<file path="src/rtl/lc3_mem_pkg.sv">
// Shared definitions for the LC-3 memory sequencer: operation codes and FSM states.
package lc3_mem_pkg;

    typedef enum logic [1:0] {
        OP_LD  = 2'b00,
        OP_LDI = 2'b01,
        OP_ST  = 2'b10,
        OP_STI = 2'b11
    } op_t;

    typedef enum logic [2:0] {
        ST_IDLE   = 3'd0,
        ST_MAR_A  = 3'd1,
        ST_MAR_I  = 3'd2,
        ST_READ   = 3'd3,
        ST_WRITE  = 3'd4,
        ST_FINISH = 3'd5
    } state_t;

    // Bit 0 of the opcode selects indirect addressing, bit 1 selects a store.
    function automatic logic op_indirect(input op_t op);
        return op[0];
    endfunction

    function automatic logic op_store(input op_t op);
        return op[1];
    endfunction

endpackage

</file>
<file path="src/rtl/lc3_mem_seq.sv">
// LC-3 memory sequencer: drives MAR/WE handshakes to an external memory for
// LD/LDI/ST/STI and keeps the last load result in MDR (RDATA).
module lc3_mem_seq
    import lc3_mem_pkg::*;
(
    input  logic        CLK,
    input  logic        RESET,
    input  logic        REQ,
    input  logic [1:0]  OP,
    input  logic [15:0] ADDR,
    input  logic [15:0] WDATA,
    output logic        BUSY,
    output logic        DONE,
    output logic [15:0] RDATA,
    output logic        MAR_LE,
    output logic        MAR_CONTROL,
    output logic        WE,
    output logic [15:0] Y,
    output logic [15:0] RD_DATA,
    input  logic [15:0] DATA
);

    state_t      state_reg;
    state_t      state_next;
    op_t         op_q;
    logic [15:0] addr_q;
    logic [15:0] wdata_q;
    logic [15:0] rdata_q;

    always_ff @(posedge CLK or posedge RESET) begin
        if (RESET) begin
            state_reg <= ST_IDLE;
            op_q      <= OP_LD;
            addr_q    <= 16'h0000;
            wdata_q   <= 16'h0000;
            rdata_q   <= 16'h0000;
        end else begin
            state_reg <= state_next;
            // Operands are captured only on acceptance, so inputs may change while busy.
            if (state_reg == ST_IDLE && REQ) begin
                op_q    <= op_t'(OP);
                addr_q  <= ADDR;
                wdata_q <= WDATA;
            end
            if (state_reg == ST_READ) begin
                rdata_q <= DATA;
            end
        end
    end

    // Outputs decode from the registered state only, so reset clears them at once.
    always_comb begin
        state_next  = state_reg;
        BUSY        = 1'b1;
        DONE        = 1'b0;
        MAR_LE      = 1'b0;
        MAR_CONTROL = 1'b0;
        WE          = 1'b0;
        case (state_reg)
            ST_IDLE: begin
                BUSY = 1'b0;
                if (REQ) begin
                    state_next = ST_MAR_A;
                end
            end
            ST_MAR_A: begin
                MAR_LE = 1'b1;
                if (op_indirect(op_q)) begin
                    state_next = ST_MAR_I;
                end else if (op_store(op_q)) begin
                    state_next = ST_WRITE;
                end else begin
                    state_next = ST_READ;
                end
            end
            ST_MAR_I: begin
                // MAR reloads from memory output: the pointer stored at addr_q.
                MAR_LE      = 1'b1;
                MAR_CONTROL = 1'b1;
                state_next  = op_store(op_q) ? ST_WRITE : ST_READ;
            end
            ST_READ: begin
                state_next = ST_FINISH;
            end
            ST_WRITE: begin
                WE         = 1'b1;
                state_next = ST_FINISH;
            end
            ST_FINISH: begin
                DONE       = 1'b1;
                state_next = ST_IDLE;
            end
            default: begin
                BUSY       = 1'b0;
                state_next = ST_IDLE;
            end
        endcase
    end

    assign Y       = addr_q;
    assign RD_DATA = wdata_q;
    assign RDATA   = rdata_q;

endmodule
</file>
<file path="config.mk">
export PLATFORM = ihp-sg13g2
export DESIGN_NAME = lc3_mem_seq
export DESIGN_NICKNAME = d
export VERILOG_FILES = /design/src/rtl/lc3_mem_pkg.sv /design/src/rtl/lc3_mem_seq.sv
export SDC_FILE = /design/constraint.sdc
export NUM_CORES = 1
export LEC_CHECK = 0
export ABC_AREA = 0
export ABC_CLOCK_PERIOD_IN_PS = 2000
export BUFFER_PORTS_ARGS = -buffer_cell sg13g2_buf_2
export CELL_PAD_IN_SITES_DETAIL_PLACEMENT = 1
export CELL_PAD_IN_SITES_GLOBAL_PLACEMENT = 2
export CORE_AREA = 18 18 148 151
export CTS_CLUSTER_DIAMETER = 150
export DETAILED_ROUTE_END_ITERATION = 10
export DIE_AREA = 0 0 166 169
export GPL_TIMING_DRIVEN = 0
export PLACE_DENSITY = 0.67
export SLEW_MARGIN = 20
export SYNTH_ARGS = -nofsm -noshare
export SYNTH_HDL_FRONTEND = slang
export SYNTH_SLANG_ARGS = --single-unit
</file>
<file path="constraint.sdc">
create_clock -name CLK -period 2 [get_ports CLK]
set_clock_uncertainty 0.15 [all_clocks]
set_input_delay 0 -clock CLK [delete_from_list [all_inputs] [get_ports CLK]]
set_output_delay 0 -clock CLK [all_outputs]
set_load 0.02 [all_outputs]
</file>
# Yosys cells after proc, flatten, opt, wreduce, memory -nomap -nowiden
# Index checks and enable logic that the tools add are counted.
totals:
  register_bits: 53
  latch_bits: 0
  mem_bits_rw: 0
  mem_bits_ro: 0
  output_inout_bits: 53
  mem_count: 0
classes:
  add_sub_neg: 0
  mul: 0
  div_mod_pow: 0
  n_lt_le_gt_ge: 0
  n_eq_ne: 6
  shift: 0
  n_mux: 9
  bitwise: 0
  reduce_logical: 5
op_table:
  columns: ["operator", "count"]
  rows:
  - ["$pmux W3 S4", 1]
  - ["$mux W3", 3]
  - ["$eq A3 B2 Y1 const B", 2]
  - ["$eq A3 B3 Y1 const B", 2]
  - ["$mux W1", 5]
  - ["$reduce_or A5 Y1", 1]
  - ["$reduce_or A2 Y1", 2]
  - ["$eq A3 B1 Y1 const B", 1]
  - ["$logic_not A3 Y1", 1]
  - ["$ne A2 B2 Y1 const B", 1]
  - ["$logic_and A1 B1 Y1", 1]

# Logic depth before layout (Yosys ltp)
# Gate-level depths: netlist (run 1).
depth:
  word_depth: 3
  mapped_depth: 6

# Least setup slack after synthesis (run 1)
# No wires, ideal clock.
synth_timing:
  path_type: "register to register"
  from: "register state_reg[1]"
  to: "register wdata_q[0] (netlist: RD_DATA[0])"
  setup_ps: 119
  t_arrival_ps: 750
  path_slack_ps: 981
  path_stages_with_launch: 7
  n_path_buf: 3
  synth_period_minus_slack_ps: 1019
  path_cell_list: "dfrbpq_1 buf_8 nor2_2 nand3b_1 buf_4 buf_16 mux2_1"
synth_via:
  elab_chain_cells: 2
synth_lines:
  columns: ["element", "line_no", "rtl"]
  rows:
  - ["from (decl)", "lc3_mem_seq.sv:23", "state_t state_reg;"]
  - ["from (signal assigned)", "lc3_mem_seq.sv:38", "state_reg <= state_next;"]
  - ["$logic_not A3 Y1", "lc3_mem_seq.sv:40", "if (state_reg == ST_IDLE && REQ) begin"]
  - ["$logic_and A1 B1 Y1", "lc3_mem_seq.sv:40", null]
  - ["to (signal assigned)", "lc3_mem_seq.sv:35", "wdata_q <= 16'h0000;"]
  - ["to (signal assigned)", "lc3_mem_seq.sv:43", "wdata_q <= WDATA;"]
  - ["to (decl)", "lc3_mem_seq.sv:27", "logic [15:0] wdata_q;"]
# No other way between the ends.
# A chain may end at the register's enable or synchronous reset.

# Worst setup path after layout (run 1)
layout_timing:
  from: "register state_reg[1]"
  to: "register wdata_q[11] (netlist: RD_DATA[11])"
# The elaborated chain is that of the path after synthesis.

==> summary.md, run 1 <==
* first-pass GRT wire length: 14.3 mm
* post-synthesis to final-layout area growth: 52.0%
* master of the slowest instance on the critical path: sg13g2_mux2_1
* most prevalent standard cell on the critical path: sg13g2_buf_1
* Cell Int Power: 3190 uW
* worst slew margin relative to its limit: 0.904
* Clock power frac: 0.093
* largest net degree at the start of global routing: 9
* measured slew at the worst slew-check pin: 242 ps
* Die Outline Area: 28100 um2
* Post-Route Hold Slack: 166 ps
* portion of the post-synthesis area used by sequential elements: 0.654
* Synth area leaders: sg13g2_dfrbpq_1 (65%), sg13g2_mux2_1 (23%), sg13g2_buf_16 (3.4%), sg13g2_buf_4 (1.1%), sg13g2_a22oi_1 (0.82%)
* multi-input logic area: 1130 um2
* number of top-level design ports: 106
* antenna-violating nets left: 0
* Crit path arrival time: 1520 ps
* antenna cells: 0
* total number of tap cells: 0
* CTS tree: built
* effective utilization at floorplan: 0.238
* worst-path fanout max: 8
* global-route congestion overflow total: 0
* via count of the first global-routing pass: 1965
* setup repair after global routing missed its margin: no
* reported max-cap violation count: 0
* commonest register cell after synthesis: sg13g2_dfrbpq_1
* most used standard cells in the synthesized netlist: sg13g2_dfrbpq_1 (53), sg13g2_mux2_1 (50), sg13g2_inv_1 (4)
* Tcrit/Tclk final: 0.779
* Final nets: 376
* critical path class: flop to flop
* Final Hold Viols: 0
* portion of total power attributed to combinational logic: 0.368
* total vias in the final route: 1653
* Peak VDD IR: 5730 uV
* width of the chip: 166 um
* crit-path cells: buf_8 -> buf_1 -> nor2_2 -> nand3b_1 -> buf_4 -> buf_16 -> buf_1 -> mux2_1
* instance count along the most critical hold path: 3
* number of distinct standard cells referenced by the synthesized netlist: 21
* Worst-Skew Late Latency: 230 ps
* Post-Synthesis Net Count: 192
* FF/Latch Area: 2600 um2
* buffers inserted during post-CTS setup optimization: 0
* Slew Viols, Final: 0
* number of synthesized register bits: 53
* detailed placement HPWL: 7.08 mm
* Pre-Repair DR Iteration Count: 4
* Syn Inst Count: 139
* startpoint kind of the worst setup timing path: flop
* most common cell in the synthesized netlist: sg13g2_dfrbpq_1
* worst path required time: 1970 ps
* FILL cells: 1112
* routability-driven placement congestion ratio: 0.557
* min Tclk post-route: 1560 ps
* area fraction of the dominant cell type after synthesis: 0.654
* switching share of power: 0.262
* first-iteration detailed-routing DRC count: 31
* wire length reported by the detailed router: 9.49 mm
* total power density per cell area: 717 nW/um2
* Bufs on Longest Clock Path: 2
* upper clock frequency limit: 642 MHz
* number of warnings printed during yosys synthesis: 1
* routed via count divided by cell count: 5.10
* fraction of layout instances using a drive strength above 1: 0.380
* count of cells along the worst register-to-register path: 8
* standard-cell rows: 34
* average footprint of a synthesized cell: 28.6 um2
* Total Negative Setup Slacks: 0 ps
* post-synth design cell area: 3970 um2
* total global-route track usage: 0.0467
* initial antenna violation count: 0
* switching pwr: 1130 uW
* CTS Sinks: 53
* Setup-failing EPs final: 0
* WL/cell: 29.3 um
* CTS buffer count: 9
* CTS H-tree depth: 3
* register share of total power: 0.539
* element type at the critical path end: flop
* P_leak: 0.693 uW
* clock edge transition at the registers on the reported setup and hold paths: 50 ps
* leading area contributor after synthesis: sg13g2_dfrbpq_1
* Hold Crit Class: input port to flop
* clk root buf: sg13g2_buf_4
* die outline height: 169 um
* max-fanout violation count: 0
* number of I/O port buffers: 105
* Largest stage delay, worst path: 220 ps
* area of the core: 16700 um2
* DRC viols: 0
* outcome: completed
## through the flow
stage          power [uW]  cells   util  cell area, um2  setup WS, ps
3_3_place_gp         3870    244  0.296            4920           245
5_1_grt              4560    324  0.362            6030           325
4_1_cts              4390    324  0.362            6030           409
2_1_floorplan        3300    139      -            3970           714
6_report             4330    324  0.362            6030           442
3_5_place_dp         3910    260  0.303            5040           433
## logic make-up (layout without fill, tap and decap cells)
family	count (synthesis)	count (layout)	synth area share
flip-flops	53	53	0.654
multiplexers	50	50	0.229
AND/OR/NAND/NOR	15	15	0.0357
buffers and inverters	13	198	0.0608
AO/OA/AOI/OAI	7	7	0.0173
XOR/XNOR	1	1	0.00366
## timing repair
| item | CTS | global route |
|---|---|---|
| hold buffers | 52 | 0 |
| gates resized for setup | 0 | 0 |
| endpoints found under the hold margin | 53 | 0 |
## routing by layer
metal | track usage | vias to the layer above | wire (um)
Metal1 | - | 900 | -
Metal2 | 0.117 | 751 | 5150
Metal3 | 0.0749 | 2 | 4330
Metal4 | 0 | 0 | 4
Metal5 | 0 | - | 0
## final cells by class
cell class | instances | area share
sequential | 53 | 0.430
timing repair buffer | 173 | 0.318
multi-input combinational | 73 | 0.188
buffer | 9 | 0.0364
clock buffer | 9 | 0.0216
inverter | 4 | 0.00361
clock inverter | 3 | 0.00271
## path summary, 6_finish.rpt
kind / slack, ps / to / from
min in group asynchronous: 330 / state_reg[2] / RESET
setup reg to reg: 440 / RD_DATA[11] / state_reg[1]
hold reg to reg: 170 / Y[5] / Y[5]
setup / recovery: 440 / RD_DATA[11] / state_reg[1]
hold / removal: 170 / RD_DATA[10] / WDATA[10]
max in group asynchronous: 510 / Y[15] / RESET
## critical path, delay by kind of cell (launching register included)
family / cells / cell delay [ps]
buffers and inverters: 5 / 720
DFF: 1 / 200
muxes: 1 / 220
and+or+nand+nor: 2 / 150
## power groups by stage
stage / Sequential (uW) / Combinational (uW) / Clock [uW]
after floorplan: 2600 / 700 / 0
after global placement: 2350 / 1520 / 0
after detailed placement: 2350 / 1560 / 0
after CTS: 2340 / 1620 / 425
after global routing: 2380 / 1720 / 459
final: 2330 / 1590 / 401
## layout by cell type, fill, tap and decap left out, drive strengths merged, types with 2 or more instances in the layout
master | synthesis | layout
o21ai | 3 | 3
a22oi | 3 | 3
nor2b | 2 | 2
nor3 | 2 | 2
inv | 4 | 7
dlygate4sd3 | 0 | 52
buf | 9 | 139
nor2 | 4 | 4
nand3b | 2 | 2
nand2b | 2 | 2
mux2 | 50 | 50
dfrbpq | 53 | 53
No activity file was read; power rests on OpenSTA's default activity.
==> run 2, diff against run 1 <==
ABC_AREA = 1   (was 0)
ABC_CLOCK_PERIOD_IN_PS = 1600   (was 2000)
CORE_AREA = 18 18 149 152   (was 18 18 148 151)
DIE_AREA = 0 0 167 170   (was 0 0 166 169)
PLACE_DENSITY = 0.71   (was 0.67)
clock period = 1.6 ns   (was 2 ns; I/O delays follow)
==> run 2 against run 1 <==
  * Synthesized cell count grew 50%
  * Non-clock buffer count up 2
  * First-iteration DRC count up 55%
  * Wire length is 10% higher
  * Total power increased by 18%
  * Hold slack got worse by 64 ps
  * Clock power grew 28%
  * Sequential share of layout area shrank 0.23 points
==> summary.md, run 2 <==
* number of I/O port buffers: 105
* number of warnings printed during yosys synthesis: 1
* routability-driven placement congestion ratio: 0.514
* clk root buf: sg13g2_buf_4
* portion of the post-synthesis area used by sequential elements: 0.649
* count of cells along the worst register-to-register path: 8
* most used standard cells in the synthesized netlist: sg13g2_dfrbpq_1 (53), sg13g2_inv_1 (37), sg13g2_nand2_1 (37), sg13g2_o21ai_1 (33), sg13g2_mux2_1 (16)
* CTS tree: built
* Hold Crit Class: input port to asynchronous set/reset pin
* element type at the critical path end: flop
* standard-cell rows: 35
* commonest register cell after synthesis: sg13g2_dfrbpq_1
* upper clock frequency limit: 707 MHz
* worst path bufs/invs: 5
* Final Hold Viols: 0
* Worst-Skew Late Latency: 240 ps
* buffers inserted during post-CTS setup optimization: 0
* Post-Route Hold Slack: 102 ps
* largest net degree at the start of global routing: 9
* min Tclk post-route: 1410 ps
* number of distinct standard cells referenced by the synthesized netlist: 17
* via count of the first global-routing pass: 2251
* most common library cell in the layout ignoring fill and taps: sg13g2_buf_2
* total global-route track usage: 0.0512
* Slew Viols, Final: 0
* outcome: completed
* total vias in the final route: 1917
* routed via count divided by cell count: 4.87
* most common cell in the synthesized netlist: sg13g2_dfrbpq_1
* global-route congestion overflow total: 0
* FILL cells: 1227
* Top Family by Delay on Critical Path: buffers and inverters
* Synth area leaders: sg13g2_dfrbpq_1 (65%), sg13g2_o21ai_1 (7.5%), sg13g2_mux2_1 (7.3%), sg13g2_nand2_1 (6.7%), sg13g2_inv_1 (5.0%)
* worst slew margin relative to its limit: 0.898
* startpoint kind of the worst setup timing path: flop
* post-place setup slack: 120 ps
* DRC viols: 0
* clock edge transition at the registers on the reported setup and hold paths: 50 ps
* fraction of layout instances using a drive strength above 1: 0.322
* reported max-cap violation count: 0
* total number of tap cells: 0
* Post-Synthesis Net Count: 261
* Tcrit/Tclk final: 0.884
* Critical Path Stages: 8
* leading area contributor after synthesis: sg13g2_dfrbpq_1
* area of the core: 17300 um2
* worst path required time: 1560 ps
* highest-count cells in the layout ignoring fill and taps: sg13g2_buf_2 (111), sg13g2_dfrbpq_1 (53), sg13g2_dlygate4sd3_1 (51)
* P_leak: 0.712 uW
* master of the slowest instance on the critical path: sg13g2_dfrbpq_1
* Bufs on Longest Clock Path: 2
* Setup-failing EPs final: 0
* Crit path arrival time: 1370 ps
* setup repair after global routing missed its margin: no
* post-synth design cell area: 4000 um2
* CTS buffer count: 9
* Worst Slack Setup Final: 186 ps
* post-layout power: 5120 uW
* total power density per cell area: 843 nW/um2
* final instance area: 6070 um2
* antenna cells: 0
* Pre-Repair DR Iteration Count: 4
* Die Outline Area: 28400 um2
* max-fanout violation count: 0
* antenna-violating nets left: 0
* CTS Sinks: 53
* average footprint of a synthesized cell: 19.2 um2
* Peak VDD IR: 7400 uV
* wire length reported by the detailed router: 10.5 mm
* crit-path cells: nor2_2 -> nand3_1 -> buf_2 -> buf_8 -> buf_1 -> buf_8 -> buf_1 -> o21ai_1
* Largest stage delay, worst path: 230 ps
* area fraction of the dominant cell type after synthesis: 0.649
* detailed placement HPWL: 7.91 mm
* width of the chip: 167 um
* placed cell areas: 5090 um2
* die outline height: 170 um
* worst-path fanout max: 8
* first-pass GRT wire length: 15.9 mm
* number of top-level design ports: 106
* Total Negative Setup Slacks: 0 ps
* CTS H-tree depth: 3
* effective utilization at floorplan: 0.232
* number of synthesized register bits: 53
* post-synthesis to final-layout area growth: 51.6%
* Final nets: 446
* critical path class: flop to flop
* WL/cell: 26.6 um
* initial antenna violation count: 0
* measured slew at the worst slew-check pin: 255 ps
* first-iteration detailed-routing DRC count: 48
* Syn Inst Count: 208
[run 2: final timing paths]
check | start | endpoint | slack, ps
max | state_reg[1] | RD_DATA[3] | 190
min | RESET | op_q[0] | 100
max reg2reg | state_reg[1] | RD_DATA[3] | 190
min reg2reg | RD_DATA[15] | RD_DATA[15] | 140
max in group asynchronous | RESET | RDATA[12] | 620
min in group CLK | RD_DATA[15] | RD_DATA[15] | 140
[run 2: final cells by class]
cell class | count | area, um2 | area share
Sequential cell | 53 | 2600 | 0.428
Timing Repair Buffer | 174 | 1920 | 0.316
Clock buffer | 9 | 131 | 0.0215
Buffer | 10 | 154 | 0.0254
Multi-Input combinational cell | 107 | 1040 | 0.172
Inverter | 38 | 209 | 0.0344
Clock inverter | 3 | 16.3 | 0.00269
[run 2: layer usage]
layer   routed length, um  vias to the layer above  global-route usage
Metal5                  0                        -                   0
Metal4                112                        0                   0
Metal3               4230                        4              0.0759
Metal2               6130                      841               0.137
Metal1                  -                     1072                   -
[run 2: power by group]
group / switching (uW) / total (uW) / internal [uW]
Combinational: 951 / 1750 / 800
Clock: 299 / 513 / 214
Sequential: 205 / 2850 / 2650
Total: 1450 / 5120 / 3660
[run 2: worst reg2reg max path, delay by kind of cell (launching register included)]
kind                   cells  stage delay (ps)
buffers and inverters      5              640
AO/OA/AOI/OAI              1              110
flip-flops                 1              230
AND/OR/NAND/NOR            2              160
[run 2: logic make-up (layout without fill, tap and decap cells)]
logic type / count (synthesis) / after routing / share of synthesized area
flops: 53 / 53 / 0.649
simple gates: 53 / 53 / 0.101
compound gates: 38 / 38 / 0.0870
mux: 16 / 16 / 0.0725
buf+inv: 48 / 234 / 0.0907
[run 2: what timing repair did]
item,in CTS,in global routing
setup endpoints to repair,0,3
gates resized for setup,0,1
hold endpoints to repair,51,0
hold buffers,51,0
[run 2: metrics by stage]
stage	util	std cells
final	0.351	394
after detailed placement	0.294	331
after CTS	0.351	394
after global placement	0.287	313
after global routing	0.351	394
after floorplan	-	208
